<file path="src/rtl/udp_packet_parser.sv">
// udp_packet_parser
//   Receive-side UDP parser for the gigabit Ethernet MAC wrapper. Takes the
//   byte stream from the MAC RX FIFO (FCS already stripped) and parses the
//   Ethernet II / IPv4 (no options) / UDP headers. The UDP payload is
//   forwarded only when the frame is addressed to the local MAC/IP/port.
//   For accepted packets the sender's addresses are captured. Accept and
//   drop counters are kept for software.
//
// Ports
//   clk, resetn            clock, asynchronous active-low reset
//   slave_*                frame byte stream in (valid/ready/last)
//   rx_streaming_*         UDP payload byte stream out (valid/ready/last)
//   localMac/Ip/Port       local addressing; broadcast MAC is also accepted
//   rxSrcMac/Ip/Port       sender of the last accepted packet
//   pktGoodCount           accepted packets (wraps)
//   pktDropCount           rejected, runt and header-truncated frames (wraps)
//   pktTruncated           one-cycle pulse when a frame ends before its UDP
//                          length is satisfied
//
// Handshake: a byte moves on a port in any cycle where valid && ready are
// both high at the rising clock edge. valid never depends on ready. In
// PAYLOAD the input and output are wired straight through, so
// slave_ready == rx_streaming_ready and rx_streaming_valid == slave_valid.
module udp_packet_parser #(
    parameter int HDR_BYTES = 42,
    parameter int CNT_WIDTH = 16
) (
    input  logic                 clk,
    input  logic                 resetn,
    input  logic [7:0]           slave_data,
    input  logic                 slave_valid,
    input  logic                 slave_last,
    output logic                 slave_ready,
    output logic [7:0]           rx_streaming_data,
    output logic                 rx_streaming_valid,
    output logic                 rx_streaming_last,
    input  logic                 rx_streaming_ready,
    input  logic [47:0]          localMac,
    input  logic [31:0]          localIp,
    input  logic [15:0]          localPort,
    output logic [47:0]          rxSrcMac,
    output logic [31:0]          rxSrcIp,
    output logic [15:0]          rxSrcPort,
    output logic [CNT_WIDTH-1:0] pktGoodCount,
    output logic [CNT_WIDTH-1:0] pktDropCount,
    output logic                 pktTruncated
);

    localparam logic [1:0] ST_HEADER  = 2'd0;
    localparam logic [1:0] ST_PAYLOAD = 2'd1;
    localparam logic [1:0] ST_DROP    = 2'd2;

    localparam logic [5:0]           LAST_HDR_IDX = 6'(HDR_BYTES - 1);
    localparam logic [CNT_WIDTH-1:0] CNT_ONE      = {{(CNT_WIDTH-1){1'b0}}, 1'b1};

    logic [1:0]           state_q, state_d;
    logic [5:0]           idx_q, idx_d;
    // Destination MAC is tracked with two flags because a frame may match
    // either the local MAC or broadcast, but not a byte-wise mix of the two.
    logic                 mac_eq_q, mac_eq_d;
    logic                 bcast_q, bcast_d;
    logic                 match_q, match_d;
    logic [47:0]          src_mac_sh_q, src_mac_sh_d;
    logic [31:0]          src_ip_sh_q, src_ip_sh_d;
    logic [15:0]          src_port_sh_q, src_port_sh_d;
    logic [15:0]          udp_len_q, udp_len_d;
    logic [15:0]          remaining_q, remaining_d;
    logic [47:0]          rx_src_mac_q, rx_src_mac_d;
    logic [31:0]          rx_src_ip_q, rx_src_ip_d;
    logic [15:0]          rx_src_port_q, rx_src_port_d;
    logic [CNT_WIDTH-1:0] good_cnt_q, good_cnt_d;
    logic [CNT_WIDTH-1:0] drop_cnt_q, drop_cnt_d;
    logic                 trunc_q, trunc_d;

    // Expected byte for the header position currently being received.
    logic [7:0] mac_byte;
    logic [7:0] exp_byte;
    logic       chk_en;
    logic       accept;

    always_comb begin
        mac_byte = 8'h00;
        exp_byte = 8'h00;
        chk_en   = 1'b0;
        case (idx_q)
            6'd0:  mac_byte = localMac[47:40];
            6'd1:  mac_byte = localMac[39:32];
            6'd2:  mac_byte = localMac[31:24];
            6'd3:  mac_byte = localMac[23:16];
            6'd4:  mac_byte = localMac[15:8];
            6'd5:  mac_byte = localMac[7:0];
            6'd12: begin chk_en = 1'b1; exp_byte = 8'h08;            end
            6'd13: begin chk_en = 1'b1; exp_byte = 8'h00;            end
            6'd14: begin chk_en = 1'b1; exp_byte = 8'h45;            end
            6'd23: begin chk_en = 1'b1; exp_byte = 8'h11;            end
            6'd30: begin chk_en = 1'b1; exp_byte = localIp[31:24];   end
            6'd31: begin chk_en = 1'b1; exp_byte = localIp[23:16];   end
            6'd32: begin chk_en = 1'b1; exp_byte = localIp[15:8];    end
            6'd33: begin chk_en = 1'b1; exp_byte = localIp[7:0];     end
            6'd36: begin chk_en = 1'b1; exp_byte = localPort[15:8];  end
            6'd37: begin chk_en = 1'b1; exp_byte = localPort[7:0];   end
            default: ;
        endcase
    end

    // All checked fields end by byte 37 and the UDP length by byte 39, so
    // the registered flags are final when byte 41 arrives.
    assign accept = (mac_eq_q || bcast_q) && match_q && (udp_len_q > 16'd8);

    always_comb begin
        state_d       = state_q;
        idx_d         = idx_q;
        mac_eq_d      = mac_eq_q;
        bcast_d       = bcast_q;
        match_d       = match_q;
        src_mac_sh_d  = src_mac_sh_q;
        src_ip_sh_d   = src_ip_sh_q;
        src_port_sh_d = src_port_sh_q;
        udp_len_d     = udp_len_q;
        remaining_d   = remaining_q;
        rx_src_mac_d  = rx_src_mac_q;
        rx_src_ip_d   = rx_src_ip_q;
        rx_src_port_d = rx_src_port_q;
        good_cnt_d    = good_cnt_q;
        drop_cnt_d    = drop_cnt_q;
        trunc_d       = 1'b0;

        case (state_q)
            ST_HEADER: begin
                if (slave_valid) begin
                    if (idx_q <= 6'd5) begin
                        if (slave_data != mac_byte) mac_eq_d = 1'b0;
                        if (slave_data != 8'hff)    bcast_d  = 1'b0;
                    end
                    if (chk_en && (slave_data != exp_byte)) match_d = 1'b0;

                    // Fields arrive big-endian on consecutive indices, so a
                    // left shift assembles each one in place.
                    if (idx_q >= 6'd6 && idx_q <= 6'd11)
                        src_mac_sh_d = {src_mac_sh_q[39:0], slave_data};
                    if (idx_q >= 6'd26 && idx_q <= 6'd29)
                        src_ip_sh_d = {src_ip_sh_q[23:0], slave_data};
                    if (idx_q >= 6'd34 && idx_q <= 6'd35)
                        src_port_sh_d = {src_port_sh_q[7:0], slave_data};
                    if (idx_q >= 6'd38 && idx_q <= 6'd39)
                        udp_len_d = {udp_len_q[7:0], slave_data};

                    if (idx_q == LAST_HDR_IDX) begin
                        idx_d    = 6'd0;
                        mac_eq_d = 1'b1;
                        bcast_d  = 1'b1;
                        match_d  = 1'b1;
                        if (accept) begin
                            rx_src_mac_d  = src_mac_sh_q;
                            rx_src_ip_d   = src_ip_sh_q;
                            rx_src_port_d = src_port_sh_q;
                            good_cnt_d    = good_cnt_q + CNT_ONE;
                            remaining_d   = udp_len_q - 16'd8;
                            if (slave_last) begin
                                // Header complete but no payload at all.
                                trunc_d    = 1'b1;
                                drop_cnt_d = drop_cnt_q + CNT_ONE;
                                state_d    = ST_HEADER;
                            end else begin
                                state_d = ST_PAYLOAD;
                            end
                        end else begin
                            drop_cnt_d = drop_cnt_q + CNT_ONE;
                            state_d    = slave_last ? ST_HEADER : ST_DROP;
                        end
                    end else if (slave_last) begin
                        // Runt: frame ended inside the header.
                        drop_cnt_d = drop_cnt_q + CNT_ONE;
                        idx_d      = 6'd0;
                        mac_eq_d   = 1'b1;
                        bcast_d    = 1'b1;
                        match_d    = 1'b1;
                    end else begin
                        idx_d = idx_q + 6'd1;
                    end
                end
            end

            ST_PAYLOAD: begin
                if (slave_valid && rx_streaming_ready) begin
                    remaining_d = remaining_q - 16'd1;
                    if (slave_last) begin
                        if (remaining_q > 16'd1) trunc_d = 1'b1;
                        state_d = ST_HEADER;
                    end else if (remaining_q == 16'd1) begin
                        // UDP payload done; the rest is Ethernet padding.
                        state_d = ST_DROP;
                    end
                end
            end

            ST_DROP: begin
                if (slave_valid && slave_last) state_d = ST_HEADER;
            end

            default: state_d = ST_HEADER;
        endcase
    end

    always_ff @(posedge clk or negedge resetn) begin
        if (!resetn) begin
            state_q       <= ST_HEADER;
            idx_q         <= 6'd0;
            mac_eq_q      <= 1'b1;
            bcast_q       <= 1'b1;
            match_q       <= 1'b1;
            src_mac_sh_q  <= 48'd0;
            src_ip_sh_q   <= 32'd0;
            src_port_sh_q <= 16'd0;
            udp_len_q     <= 16'd0;
            remaining_q   <= 16'd0;
            rx_src_mac_q  <= 48'd0;
            rx_src_ip_q   <= 32'd0;
            rx_src_port_q <= 16'd0;
            good_cnt_q    <= '0;
            drop_cnt_q    <= '0;
            trunc_q       <= 1'b0;
        end else begin
            state_q       <= state_d;
            idx_q         <= idx_d;
            mac_eq_q      <= mac_eq_d;
            bcast_q       <= bcast_d;
            match_q       <= match_d;
            src_mac_sh_q  <= src_mac_sh_d;
            src_ip_sh_q   <= src_ip_sh_d;
            src_port_sh_q <= src_port_sh_d;
            udp_len_q     <= udp_len_d;
            remaining_q   <= remaining_d;
            rx_src_mac_q  <= rx_src_mac_d;
            rx_src_ip_q   <= rx_src_ip_d;
            rx_src_port_q <= rx_src_port_d;
            good_cnt_q    <= good_cnt_d;
            drop_cnt_q    <= drop_cnt_d;
            trunc_q       <= trunc_d;
        end
    end

    assign slave_ready        = (state_q == ST_PAYLOAD) ? rx_streaming_ready : 1'b1;
    assign rx_streaming_data  = slave_data;
    assign rx_streaming_valid = (state_q == ST_PAYLOAD) && slave_valid;
    assign rx_streaming_last  = (state_q == ST_PAYLOAD) &&
                                ((remaining_q == 16'd1) || slave_last);

    assign rxSrcMac     = rx_src_mac_q;
    assign rxSrcIp      = rx_src_ip_q;
    assign rxSrcPort    = rx_src_port_q;
    assign pktGoodCount = good_cnt_q;
    assign pktDropCount = drop_cnt_q;
    assign pktTruncated = trunc_q;

endmodule

</file>
<file path="config.mk">
export PLATFORM = asap7
export DESIGN_NAME = udp_packet_parser
export DESIGN_NICKNAME = d
export VERILOG_FILES = /design/src/rtl/udp_packet_parser.sv
export SDC_FILE = /design/constraint.sdc
export NUM_CORES = 1
export LEC_CHECK = 0
export BUFFER_PORTS_ARGS = -buffer_cell BUFx2_ASAP7_75t_R
export CAP_MARGIN = 5
export CORE_UTILIZATION = 60
export CORNER = BC
export CTS_CLUSTER_DIAMETER = 15
export CTS_CLUSTER_SIZE = 24
export DETAILED_ROUTE_END_ITERATION = 12
export GPL_TIMING_DRIVEN = 0
export HOLD_SLACK_MARGIN = 5.0
export PLACE_DENSITY = 0.85
export SLEW_MARGIN = 25
export SYNTH_ARGS = -nofsm -noshare
export SYNTH_HDL_FRONTEND = slang
export SYNTH_SLANG_ARGS = --single-unit
</file>
<file path="constraint.sdc">
# times in ps, capacitances in fF
create_clock -name clk -period 572 [get_ports clk]
set_input_delay 28.6 -clock clk [delete_from_list [all_inputs] [get_ports clk]]
set_output_delay 28.6 -clock clk [all_outputs]
set_load 1 [all_outputs]
</file>
==> results of run 1 <==
[power breakdown]
part | switching [mW] | internal (mW) | leakage, nW
clock | 0.216 | 0.114 | 2.37
combinational | 0.137 | 0.125 | 105
sequential | 0.0860 | 0.631 | 30.9
total | 0.439 | 0.869 | 139
[stage by stage]
step	setup slack (ps)	hold WS [ps]	utilization [%]	cells	cell area [um2]
after floorplan	293	2.81	-	1633	216
after global placement	78.9	38.3	70.4	2014	238
after detailed placement	274	34.7	70.7	2017	239
after CTS	270	9.65	72.1	2059	244
after global routing	262	7.63	72.1	2059	244
final	266	9.36	72.1	2059	244
[placed cells by master, fill, tap and decap left out, drive strengths merged, types with 11 or more instances in the layout]
| master | count |
|---|---|
| TIEHI | 268 |
| AND5 | 13 |
| OR4 | 18 |
| OR3 | 25 |
| BUF | 385 |
| OAI21 | 20 |
| INV | 160 |
| NAND2 | 111 |
| DFFASRHQN | 268 |
| AOI22 | 19 |
| AND2 | 119 |
| AND4 | 32 |
| AOI21 | 99 |
| OA21 | 115 |
| AND3 | 35 |
| AO32 | 18 |
| AO22 | 11 |
| NOR2 | 42 |
| XNOR2 | 34 |
| AO21 | 72 |
[path summary, 6_finish.rpt]
check | startpoint | end | slack [ps] | depth (start not counted)
max | state_q[0]$_DFFE_PN0P_ | pktGoodCount[15]$_DFFE_PN0P_ | 266 | 9
min | slave_data[5] | src_mac_sh_q[5]$_DFFE_PN0P_ | 9 | 4
max reg2reg | state_q[0]$_DFFE_PN0P_ | pktGoodCount[15]$_DFFE_PN0P_ | 266 | 9
min reg2reg | bcast_q$_DFFE_PN1P_ | bcast_q$_DFFE_PN1P_ | 38 | 1
max in group asynchronous | resetn | match_q$_DFFE_PN1P_ | 392 | 6
min in group asynchronous | resetn | rxSrcMac[24]$_DFFE_PN0P_ | 14 | 4
[state kept, by name, summed over array words and instances, names as in the netlist]
name           count
bcast_q            1
idx_q              6
mac_eq_q           1
match_q            1
pktDropCount      16
pktGoodCount      16
pktTruncated       1
remaining_q       16
rxSrcIp           32
rxSrcMac          48
rxSrcPort         16
src_ip_sh_q       32
src_mac_sh_q      48
src_port_sh_q     16
state_q            2
udp_len_q         16
[critical path, cell delays in order, from the launching register on]
cell	delay [ps]
DFFASRHQNx1_ASAP7_75t_R	59
INVx2_ASAP7_75t_R	19
OR3x1_ASAP7_75t_R	24
BUFx3_ASAP7_75t_R	19
OR4x1_ASAP7_75t_R	32
BUFx6f_ASAP7_75t_R	19
OR5x1_ASAP7_75t_R	41
OR3x2_ASAP7_75t_R	33
OR4x1_ASAP7_75t_R	32
XNOR2x1_ASAP7_75t_R	10
[area by class of cell]
type / count / area (um2) / share of cell area [%]
tie: 268 / 11.7 / 4.81
timing repair buffer: 273 / 20.7 / 8.51
sequential: 268 / 102 / 41.7
buffer: 97 / 7.51 / 3.08
multi-input combinational: 841 / 88.4 / 36.3
clock buffer: 15 / 2.41 / 0.986
tap: 136 / 3.97 / 1.63
clock inverter: 2 / 0.510 / 0.209
inverter: 159 / 7.01 / 2.88
[per-layer routing]
| metal | vias to the layer above | GRT usage (%) |
|---|---|---|
| M7 | - | 0 |
| M6 | 0 | 0 |
| M5 | 0 | 2.55 |
| M4 | 157 | 3.97 |
| M3 | 1338 | 26.3 |
| M2 | 8122 | 30.6 |
| M1 | 5416 | - |
[cell families (layout without fill, tap and decap cells)]
| family | Yosys count | in the layout |
|---|---|---|
| compound gates | 390 | 390 |
| xor+xnor | 35 | 35 |
| buf+inv | 256 | 546 |
| flops | 268 | 268 |
| other cells | 1 | 268 |
| simple gates | 416 | 416 |
==> impl_results.rst, run 1 <==
.. list-table::
   :header-rows: 1

   * - Metric
     - Value
   * - Outcome
     - complete, no violations
   * - DRC violation count after routing
     - 0
   * - LEAKAGE
     - ~140 nW
   * - Inserted Clock Buffers
     - 15
   * - Max clock buf depth
     - 3
   * - Nature of the critical path endpoint
     - register
   * - Dominant register cell in the synthesized netlist
     - DFFASRHQNx1_ASAP7_75t_R
   * - Maximum fanout count along the critical path
     - 9
   * - Clock H-tree levels
     - 1
   * - Number of violations of the max-capacitance limit
     - 0
   * - Growth of design area from synthesis to finish
     - 19.2%
   * - Fraction of the yosys area taken by sequential cells
     - just under 50%
   * - Wire length on M3
     - approximately 2.2 mm
   * - Share of the synthesized area in compound gates (AO/OA/AOI/OAI)
     - 21.7%
   * - Maximum clock frequency
     - 3.27 GHz
   * - Peak supply drop
     - between 2 and 2.5 mV
   * - Wire length of the first global-routing pass
     - 6.98 mm
   * - Final antenna diode count
     - 0
   * - Root buf cell
     - BUFx4_ASAP7_75t_R
   * - Post-route clock period utilization
     - around 53%
   * - Core region area
     - roughly 340 um2
   * - Ys async rst share
     - 100%
   * - Post-route M2 wirelength
     - 1.42 mm
   * - Post-route clock skew
     - 7.35 ps
   * - Post-synthesis instance area
     - between 200 and 250 um2
   * - Overall overflow remaining after global route
     - 0
   * - RSZ-0062 raised after global routing
     - no
   * - Count of buffers from port buffering
     - 245
   * - Routability cong.
     - approximately 0.60
   * - Post-route antenna net violation count
     - 0
   * - Area share of fa/ha/maj cells after synthesis
     - 0%
   * - Highest metal used
     - M5
   * - Flip-flop and latch count after synthesis
     - 268
   * - Worst rel slew slack
     - 29.4%
   * - Routed wl M4
     - approximately 700 um
   * - Kind of critical path
     - reg -> reg
   * - Number of distinct standard cells referenced by the synthesized netlist
     - 43
   * - Post-CTS Repair Setup Buffers
     - 0
   * - Ys Warns
     - 1
   * - Mean instance size in the synthesized netlist
     - between 0.1 and 0.15 um2
   * - Simple-gate portion of the synthesized area
     - 18.7%
   * - Path category of the worst min-delay check
     - in -> reg
   * - Data required, critical path
     - 628 ps
   * - Post-layout power
     - 1.31 mW
   * - Number of global-route vias before repair
     - around 14,000
   * - Routed wire length
     - 4.48 mm
   * - Initial Utilization
     - around three fifths
   * - Number of standard-cell rows in the floorplan
     - 68
   * - Dominant cell type by area after synthesis
     - DFFASRHQNx1_ASAP7_75t_R
   * - Overall via count from detail_route
     - about 15,000
   * - Filler instances
     - 1,698
   * - Crit start category
     - register
   * - Drt pass-1 iters
     - 4
   * - Pwr Density
     - 5360 mW/mm2
   * - Violation count after the first detailed-route iteration
     - between 300 and 400
   * - Die area
     - 419 um2
   * - Setup violation total in the final timing report
     - 0
   * - # IOs
     - ~250
   * - Die Y-Extent
     - slightly above 20 um
   * - Final hold viol count
     - 0
   * - Cell with the most instances after synthesis
     - DFFASRHQNx1_ASAP7_75t_R
   * - Tot GR Track Use
     - 12.9%
   * - Ratio of routed vias to standard cells
     - 7.30
   * - Xor/xnor cell area share of the yosys netlist
     - under 10%
   * - Clock tree from TritonCTS
     - done
   * - DIE WIDTH
     - between 20 and 25 um
   * - Dominant combinational cell family by area after synthesis
     - compound AO/OA/AOI/OAI gates
   * - Sinks on the clock net
     - roughly 270
   * - Leading post-synthesis cells by instance count
     - 268 x DFFASRHQNx1_ASAP7_75t_R, 156 x INVx1_ASAP7_75t_R, 119 x AND2x2_ASAP7_75t_R, 115 x OA21x2_ASAP7_75t_R, 110 x NAND2x1_ASAP7_75t_R
   * - Slew @ Worst Pin
     - ~230 ps
   * - Clock transition at path regs
     - ~26 ps
   * - Sum of negative setup slack
     - 0 ps
   * - Worst Path Arrival
     - between 300 and 400 ps
   * - Cts-stage hold buffer count
     - 25
   * - Final slew viol count
     - 0
   * - Hpwl dp
     - between 3 and 4 mm
   * - Maximum number of pins on one net before global-route repair
     - 90
   * - Clock insertion delay at the later pin of the skew report
     - 70 ps
   * - Minimum clock period
     - a little over 300 ps
   * - Layout cell share with drive strength beyond 1
     - 35.7%
   * - Dominant cells by area after synthesis
     - DFFASRHQNx1_ASAP7_75t_R 50%, OA21x2_ASAP7_75t_R 5.7%, AOI21x1_ASAP7_75t_R 5.6%, AND2x2_ASAP7_75t_R 5.1%, NAND2x1_ASAP7_75t_R 4.7%
   * - Per-cell routed wire length
     - 2.18 um
   * - Yosys top cell area share
     - around half
   * - Gate Count Post-Synth
     - about 1,400
   * - # nets final
     - just over 2,000
   * - # resized after CTS
     - 0
(Power assumes the default switching activity.)
==> inputs of run 2 (changes only) <==
--- a/config.mk
+++ b/config.mk
@@ -7,14 +7,14 @@
 export LEC_CHECK = 0
 export BUFFER_PORTS_ARGS = -buffer_cell BUFx2_ASAP7_75t_R
 export CAP_MARGIN = 5
-export CORE_UTILIZATION = 60
+export CORE_UTILIZATION = 52
 export CORNER = BC
 export CTS_CLUSTER_DIAMETER = 15
 export CTS_CLUSTER_SIZE = 24
 export DETAILED_ROUTE_END_ITERATION = 12
 export GPL_TIMING_DRIVEN = 0
 export HOLD_SLACK_MARGIN = 5.0
-export PLACE_DENSITY = 0.85
+export PLACE_DENSITY = 0.78
 export SLEW_MARGIN = 25
 export SYNTH_ARGS = -nofsm -noshare
 export SYNTH_HDL_FRONTEND = slang
==> constraint.sdc (replaced) <==
# times in ps, capacitances in fF
create_clock -name clk -period 252 [get_ports clk]
set_input_delay 12.6 -clock clk [delete_from_list [all_inputs] [get_ports clk]]
set_output_delay 12.6 -clock clk [all_outputs]
set_load 1 [all_outputs]
==> impl_results.rst, run 2 (synthesis gave the netlist of run 1 again) <==
.. list-table::
   :header-rows: 1

   * - Metric
     - Value
   * - Clock H-tree levels
     - 1 (unchanged)
   * - Count of buffers from port buffering
     - 245 (unchanged)
   * - Post-layout power
     - 3.06 mW (was 1.31 mW)
   * - # nets final
     - 2,135 (was 2,032)
   * - Post-route clock period utilization
     - 105% (was 53.5%)
   * - Root buf cell
     - BUFx4_ASAP7_75t_R (unchanged)
   * - Violation count after the first detailed-route iteration
     - 440 (was 381)
   * - Sinks on the clock net
     - 268 (unchanged)
   * - Initial Utilization
     - 52.5% (was 60.5%)
   * - # IOs
     - 249 (unchanged)
   * - Wire length of the first global-routing pass
     - 7.61 mm (was 6.98 mm)
   * - Pwr Density
     - 11,900 mW/mm2 (was 5360 mW/mm2)
   * - Worst Path Arrival
     - 319 ps (was 362 ps)
   * - Clock tree from TritonCTS
     - done (unchanged)
   * - Filler instances
     - 1,997 (was 1,698)
   * - Maximum number of pins on one net before global-route repair
     - 103 (was 90)
   * - Post-route antenna net violation count
     - 0 (unchanged)
   * - Overall via count from detail_route
     - 15,600 (was 15,000)
   * - Worst rel slew slack
     - 20.6% (was 29.4%)
   * - Routability cong.
     - 0.607 (was 0.601)
   * - Data required, critical path
     - 305 ps (was 628 ps)
   * - Slew @ Worst Pin
     - 254 ps (was 226 ps)
   * - Final critical-path setup slack
     - -13.6 ps (was 266 ps)
   * - Final antenna diode count
     - 0 (unchanged)
   * - Most frequent standard cell in the layout excluding fill and tap cells
     - BUFx2_ASAP7_75t_R (unchanged)
   * - Final hold viol count
     - 0 (unchanged)
   * - Crit start category
     - register (unchanged)
   * - Core region area
     - 390 um2 (was 338 um2)
   * - Maximum fanout count along the critical path
     - 4 (was 9)
   * - Final slew viol count
     - 0 (unchanged)
   * - Clock transition at path regs
     - 21 ps (was 26 ps)
   * - Tot GR Track Use
     - 12.2% (was 12.9%)
   * - Ratio of routed vias to standard cells
     - 7.19 (was 7.30)
   * - Die Y-Extent
     - 21.8 um (was 20.5 um)
   * - Post-route clock skew
     - 6.48 ps (was 7.35 ps)
   * - Peak supply drop
     - 5.80 mV (was 2.37 mV)
   * - Non-filler cells in the finished layout
     - 2,173 (was 2,059)
   * - Kind of critical path
     - reg -> reg (unchanged)
   * - Routed wire length
     - 4.93 mm (was 4.48 mm)
   * - DRC violation count after routing
     - 0 (unchanged)
   * - Commonest cells after routing, fill and taps aside
     - 368 x BUFx2_ASAP7_75t_R, 268 x DFFASRHQNx1_ASAP7_75t_R, 268 x TIEHIx1_ASAP7_75t_R (was 358 x BUFx2_ASAP7_75t_R, 268 x DFFASRHQNx1_ASAP7_75t_R, 268 x TIEHIx1_ASAP7_75t_R)
   * - Max clock buf depth
     - 3 (unchanged)
   * - Growth of design area from synthesis to finish
     - 25.5% (was 19.2%)
   * - Drt pass-1 iters
     - 4 (unchanged)
   * - Path category of the worst min-delay check
     - in -> reg (unchanged)
   * - Overall overflow remaining after global route
     - 0 (unchanged)
   * - LEAKAGE
     - 154 nW (was 139 nW)
   * - Number of violations of the max-capacitance limit
     - 0 (unchanged)
   * - Number of global-route vias before repair
     - 14,100 (was 13,600)
   * - DIE WIDTH
     - 21.8 um (was 20.5 um)
   * - Worst setup timing slack at the placement stage
     - -49.7 ps (was 274 ps)
   * - Maximum clock frequency
     - 3.76 GHz (was 3.27 GHz)
   * - Setup violation total in the final timing report
     - 119 (was 0)
   * - Die area
     - 477 um2 (was 419 um2)
   * - Final design utilization
     - 65.9% (was 72.1%)
   * - Hpwl dp
     - 3.52 mm (was 3.43 mm)
   * - Inserted Clock Buffers
     - 15 (unchanged)
   * - RSZ-0062 raised after global routing
     - yes (was no)
   * - Per-cell routed wire length
     - 2.27 um (was 2.18 um)
   * - Number of placed instances, taps included
     - 2,026 (was 2,017)
   * - Outcome
     - finished, violations left (was complete, no violations)
   * - Number of standard-cell rows in the floorplan
     - 73 (was 68)
   * - Clock insertion delay at the later pin of the skew report
     - 71 ps (was 70 ps)
   * - Minimum clock period
     - 266 ps (was 306 ps)
   * - Nature of the critical path endpoint
     - register (unchanged)
   * - Layout cell share with drive strength beyond 1
     - 39.8% (was 35.7%)
   * - Violated checks
     - setup timing
-- run 2: final cells by class --
| type | count | area [um2] | share of cell area, % |
|---|---|---|---|
| multi-input combinational | 841 | 89.7 | 35.0 |
| timing repair buffer | 380 | 29.4 | 11.5 |
| clock buffer | 16 | 2.64 | 1.03 |
| tie | 268 | 11.7 | 4.57 |
| clock inverter | 2 | 0.423 | 0.165 |
| buffer | 93 | 9.90 | 3.86 |
| inverter | 159 | 7.07 | 2.75 |
| tap | 146 | 4.26 | 1.66 |
| sequential | 268 | 102 | 39.6 |
-- run 2: layer usage --
layer | wire, um | part of all wire [%] | track usage, %
M2 | 1670 | 34 | 28.6
M3 | 2490 | 51 | 25.7
M4 | 639 | 13 | 3.53
M5 | 132 | 2.7 | 1.86
M6 | 0 | 0 | 0
M7 | 0 | 0 | 0
-- run 2: what timing repair did --
action | 4_1_cts | 5_1_grt
pin swaps | 18 | 23
hold buffers | 80 | 0
setup endpoints to repair | 191 | 192
setup buffers | 37 | 13
hold endpoints to repair | 200 | 0
gates cloned | 1 | 2
-- run 2: worst max-delay path: stages (launching register included) --
cell	delay [ps]
DFFASRHQNx1_ASAP7_75t_R	51
BUFx3_ASAP7_75t_R	20
OR5x1_ASAP7_75t_R	37
OR4x1_ASAP7_75t_R	36
OR5x1_ASAP7_75t_R	37
OR3x2_ASAP7_75t_R	29
BUFx6f_ASAP7_75t_R	15
OAI21x1_ASAP7_75t_R	8
AND2x2_ASAP7_75t_R	15
-- run 2: power breakdown --
part	leakage (nW)	internal, mW	total (mW)	switching, mW
clock network	2.50	0.282	0.776	0.494
registers	30.9	1.43	1.63	0.200
logic	120	0.319	0.649	0.330
total	154	2.03	3.06	1.02
-- run 2: worst paths after layout --
| kind | from | to | slack, ps | cells after the start |
|---|---|---|---|---|
| worst max-delay path | idx_q[5]$_DFFE_PN0P_ | pktGoodCount[13]$_DFFE_PN0P_ | -14 | 8 |
| worst min-delay path | localMac[36] | mac_eq_q$_DFFE_PN1P_ | 7 | 7 |
| worst max register to register | idx_q[5]$_DFFE_PN0P_ | pktGoodCount[13]$_DFFE_PN0P_ | -14 | 8 |
| worst min register to register | bcast_q$_DFFE_PN1P_ | bcast_q$_DFFE_PN1P_ | 39 | 1 |
| max in group asynchronous | resetn | mac_eq_q$_DFFE_PN1P_ | 117 | 6 |
| min in group asynchronous | resetn | src_mac_sh_q[19]$_DFFE_PN0P_ | 14 | 6 |
-- run 2: stage by stage --
step / cell area, um2 / TNS (ps) / hold slack [ps]
floorplan: 216 / -129 / -13.2
global placement: 238 / -26498 / 38.2
detailed placement: 239 / -2978 / 25.1
CTS: 254 / -153 / 5.15
global route: 257 / -890 / 5.48
finish: 257 / -624 / 7.41
==> inputs of run 3 (changes only) <==
==> constraint.sdc (replaced) <==
# times in ps, capacitances in fF
create_clock -name clk -period 252 [get_ports clk]
set_input_delay 12.6 -clock clk [delete_from_list [all_inputs] [get_ports clk]]
set_output_delay 12.6 -clock clk [all_outputs]
set_load 5 [all_outputs]
==> impl_results.rst, run 3 (synthesis gave the netlist of run 1 again) <==
.. list-table::
   :header-rows: 1

   * - Metric
     - Value
   * - Layout cell share with drive strength beyond 1
     - 39.9% (was 39.8%)
   * - Post-route clock period utilization
     - 106% (was 105%)
   * - Final antenna diode count
     - 0 (unchanged)
   * - DRC violation count after routing
     - 0 (unchanged)
   * - Crit start category
     - register (unchanged)
   * - Kind of critical path
     - reg -> reg (unchanged)
   * - Data required, critical path
     - 308 ps (was 305 ps)
   * - Worst hold slack
     - 7.37 ps (was 7.41 ps)
   * - Slew @ Worst Pin
     - 267 ps (was 254 ps)
   * - Maximum fanout count along the critical path
     - 5 (was 4)
   * - Clock transition at path regs
     - 21 ps (about the same)
   * - Final critical-path setup slack
     - -14.2 ps (was -13.6 ps)
   * - Clock H-tree levels
     - 1 (unchanged)
   * - Die Y-Extent
     - 21.8 um (unchanged)
   * - Violated checks
     - setup timing (unchanged)
   * - # IOs
     - 249 (unchanged)
   * - Startpoint of the worst register-to-register path
     - udp_len_q[4]$_DFFE_PN0P_ (was idx_q[5]$_DFFE_PN0P_)
   * - Final slew viol count
     - 0 (unchanged)
   * - Tot GR Track Use
     - 12.2% (about the same)
   * - Launching element of the worst setup path
     - udp_len_q[4]$_DFFE_PN0P_ (was idx_q[5]$_DFFE_PN0P_)
   * - Routed wire length
     - 4.93 mm (about the same)
   * - Most frequent standard cell in the layout excluding fill and tap cells
     - BUFx2_ASAP7_75t_R (unchanged)
   * - Maximum number of pins on one net before global-route repair
     - 103 (unchanged)
   * - Wire length on M3
     - 2.49 mm (about the same)
   * - Growth of design area from synthesis to finish
     - 25.6% (was 25.5%)
   * - Final design utilization
     - 66.0% (was 65.9%)
   * - DIE WIDTH
     - 21.8 um (unchanged)
   * - Critical Path Slowest Stage Cell
     - OR5x2_ASAP7_75t_R (was DFFASRHQNx1_ASAP7_75t_R)
   * - Cells along the critical path
     - BUFx6f > AND4x1 > AND4x2 > NOR3x1 > OR5x2 > OR3x2 > OR5x1 > XNOR2x1 (was BUFx3 > OR5x1 > OR4x1 > OR5x1 > OR3x2 > BUFx6f > OAI21x1 > AND2x2)
   * - Overall overflow remaining after global route
     - 0 (unchanged)
   * - Max clock buf depth
     - 3 (unchanged)
   * - Wire length of the first global-routing pass
     - 7.62 mm (was 7.61 mm)
   * - Hpwl dp
     - 3.52 mm (unchanged)
   * - Worst rel slew slack
     - 16.6% (was 20.6%)
   * - Sinks on the clock net
     - 268 (unchanged)
   * - Number of standard-cell rows in the floorplan
     - 73 (unchanged)
   * - Ratio of routed vias to standard cells
     - 7.19 (about the same)
   * - Overall via count from detail_route
     - 15,600 (about the same)
   * - Filler instances
     - 1,998 (was 1,997)
   * - Core region area
     - 390 um2 (unchanged)
   * - Post-route M2 wirelength
     - 1.66 mm (was 1.67 mm)
   * - Routed wl M4
     - 646 um (was 639 um)
   * - Minimum clock period
     - 266 ps (about the same)
   * - Worst Path Arrival
     - 322 ps (was 319 ps)
   * - Drt pass-1 iters
     - 4 (unchanged)
   * - Clock tree from TritonCTS
     - done (unchanged)
   * - Sum of negative setup slack
     - -535 ps (was -624 ps)
   * - CP top delay family
     - simple AND/OR/NAND/NOR gates (unchanged)
   * - Pwr Density
     - 12,100 mW/mm2 (was 11,900 mW/mm2)
   * - Hold Path Origin
     - localMac[36] (unchanged)
   * - WP buf/inv
     - 1 (was 2)
   * - # nets final
     - 2,135 (unchanged)
   * - Peak supply drop
     - 6.01 mV (was 5.80 mV)
   * - Initial Utilization
     - 52.5% (unchanged)
   * - Final hold viol count
     - 0 (unchanged)
   * - Setup violation total in the final timing report
     - 114 (was 119)
   * - Maximum clock frequency
     - 3.76 GHz (about the same)
   * - Worst setup timing slack at the placement stage
     - -49.7 ps (unchanged)
   * - Clock insertion delay at the later pin of the skew report
     - 71 ps (about the same)
   * - Routability cong.
     - 0.607 (unchanged)
   * - Post-route antenna net violation count
     - 0 (unchanged)
   * - Number of violations of the max-capacitance limit
     - 0 (unchanged)
   * - RSZ-0062 raised after global routing
     - yes (unchanged)
   * - Count of buffers from port buffering
     - 245 (unchanged)
   * - Path category of the worst min-delay check
     - in -> reg (unchanged)
   * - Nature of the critical path endpoint
     - register (unchanged)
   * - Per-cell routed wire length
     - 2.27 um (about the same)
   * - Root buf cell
     - BUFx4_ASAP7_75t_R (unchanged)
   * - Die area
     - 477 um2 (unchanged)
   * - Worst stage delay on the critical path
     - 47 ps (was 51 ps)
   * - Violation count after the first detailed-route iteration
     - 377 (was 440)
   * - Number of global-route vias before repair
     - 14,100 (about the same)
   * - Commonest cells after routing, fill and taps aside
     - 367 x BUFx2_ASAP7_75t_R, 268 x DFFASRHQNx1_ASAP7_75t_R, 268 x TIEHIx1_ASAP7_75t_R (was 368 x BUFx2_ASAP7_75t_R, 268 x DFFASRHQNx1_ASAP7_75t_R, 268 x TIEHIx1_ASAP7_75t_R)
   * - Inserted Clock Buffers
     - 15 (unchanged)
   * - Post-route clock skew
     - 6.05 ps (was 6.48 ps)
   * - LEAKAGE
     - 154 nW (about the same)
   * - Outcome
     - finished, violations left (unchanged)
==> run 3: worst register-to-register path, delay by kind of cell (launching register included) <==
| family | cells | stage delay, ps |
|---|---|---|
| AND/OR/NAND/NOR | 6 | 184 |
| flip-flops | 1 | 44 |
| XOR/XNOR | 1 | 10 |
| buffers and inverters | 1 | 14 |
==> run 3: path summary, 6_finish.rpt <==
| path | end | slack (ps) | depth (start not counted) |
|---|---|---|---|
| max | pktDropCount[13]$_DFFE_PN0P_ | -14 | 8 |
| min | mac_eq_q$_DFFE_PN1P_ | 7 | 7 |
| max reg2reg | pktDropCount[13]$_DFFE_PN0P_ | -14 | 8 |
| min reg2reg | bcast_q$_DFFE_PN1P_ | 39 | 1 |
| max in group asynchronous | mac_eq_q$_DFFE_PN1P_ | 131 | 6 |
| min in group asynchronous | src_mac_sh_q[19]$_DFFE_PN0P_ | 13 | 6 |
==> run 3: final cells by class <==
| class | instances | area, um2 | area share, % |
|---|---|---|---|
| tie cells | 268 | 11.7 | 4.56 |
| multi-input cells | 841 | 89.9 | 35.0 |
| repair buffers | 380 | 29.5 | 11.5 |
| clock inverters | 2 | 0.423 | 0.165 |
| flip-flops and latches | 268 | 102 | 39.5 |
| plain buffers | 93 | 9.93 | 3.86 |
| clock buffers | 16 | 2.64 | 1.03 |
| well taps | 146 | 4.26 | 1.66 |
| inverters | 159 | 7.07 | 2.75 |
==> run 3: what timing repair did <==
| item | 4_1_cts | 5_1_grt |
|---|---|---|
| setup buffers | 38 | 12 |
| setup endpoints to repair | 191 | 192 |
| pin swaps | 20 | 22 |
| hold endpoints to repair | 200 | 0 |
| hold buffers | 80 | 0 |
| cloned | 1 | 2 |
==> run 3: power breakdown <==
| group | internal [mW] | leakage [nW] | switching (mW) |
|---|---|---|---|
| Sequential | 1.43 | 30.9 | 0.200 |
| Clock | 0.282 | 2.50 | 0.493 |
| Combinational | 0.320 | 121 | 0.375 |
==> run 3: routing by layer <==
metal  track usage (%)  part of all wire [%]
M3                25.7                    51
M5                1.85                   2.6
M7                   0                     0
M6                   0                     0
M2                28.7                    34
M4                3.52                    13
==> run 3: stage by stage <==
step | std cells | instance area, um2 | power, mW
CTS | 2163 | 254 | 3.09
global placement | 2024 | 238 | 2.30
floorplan | 1633 | 216 | 2.10
global route | 2173 | 257 | 3.19
finish | 2173 | 257 | 3.10
detailed placement | 2026 | 239 | 2.30
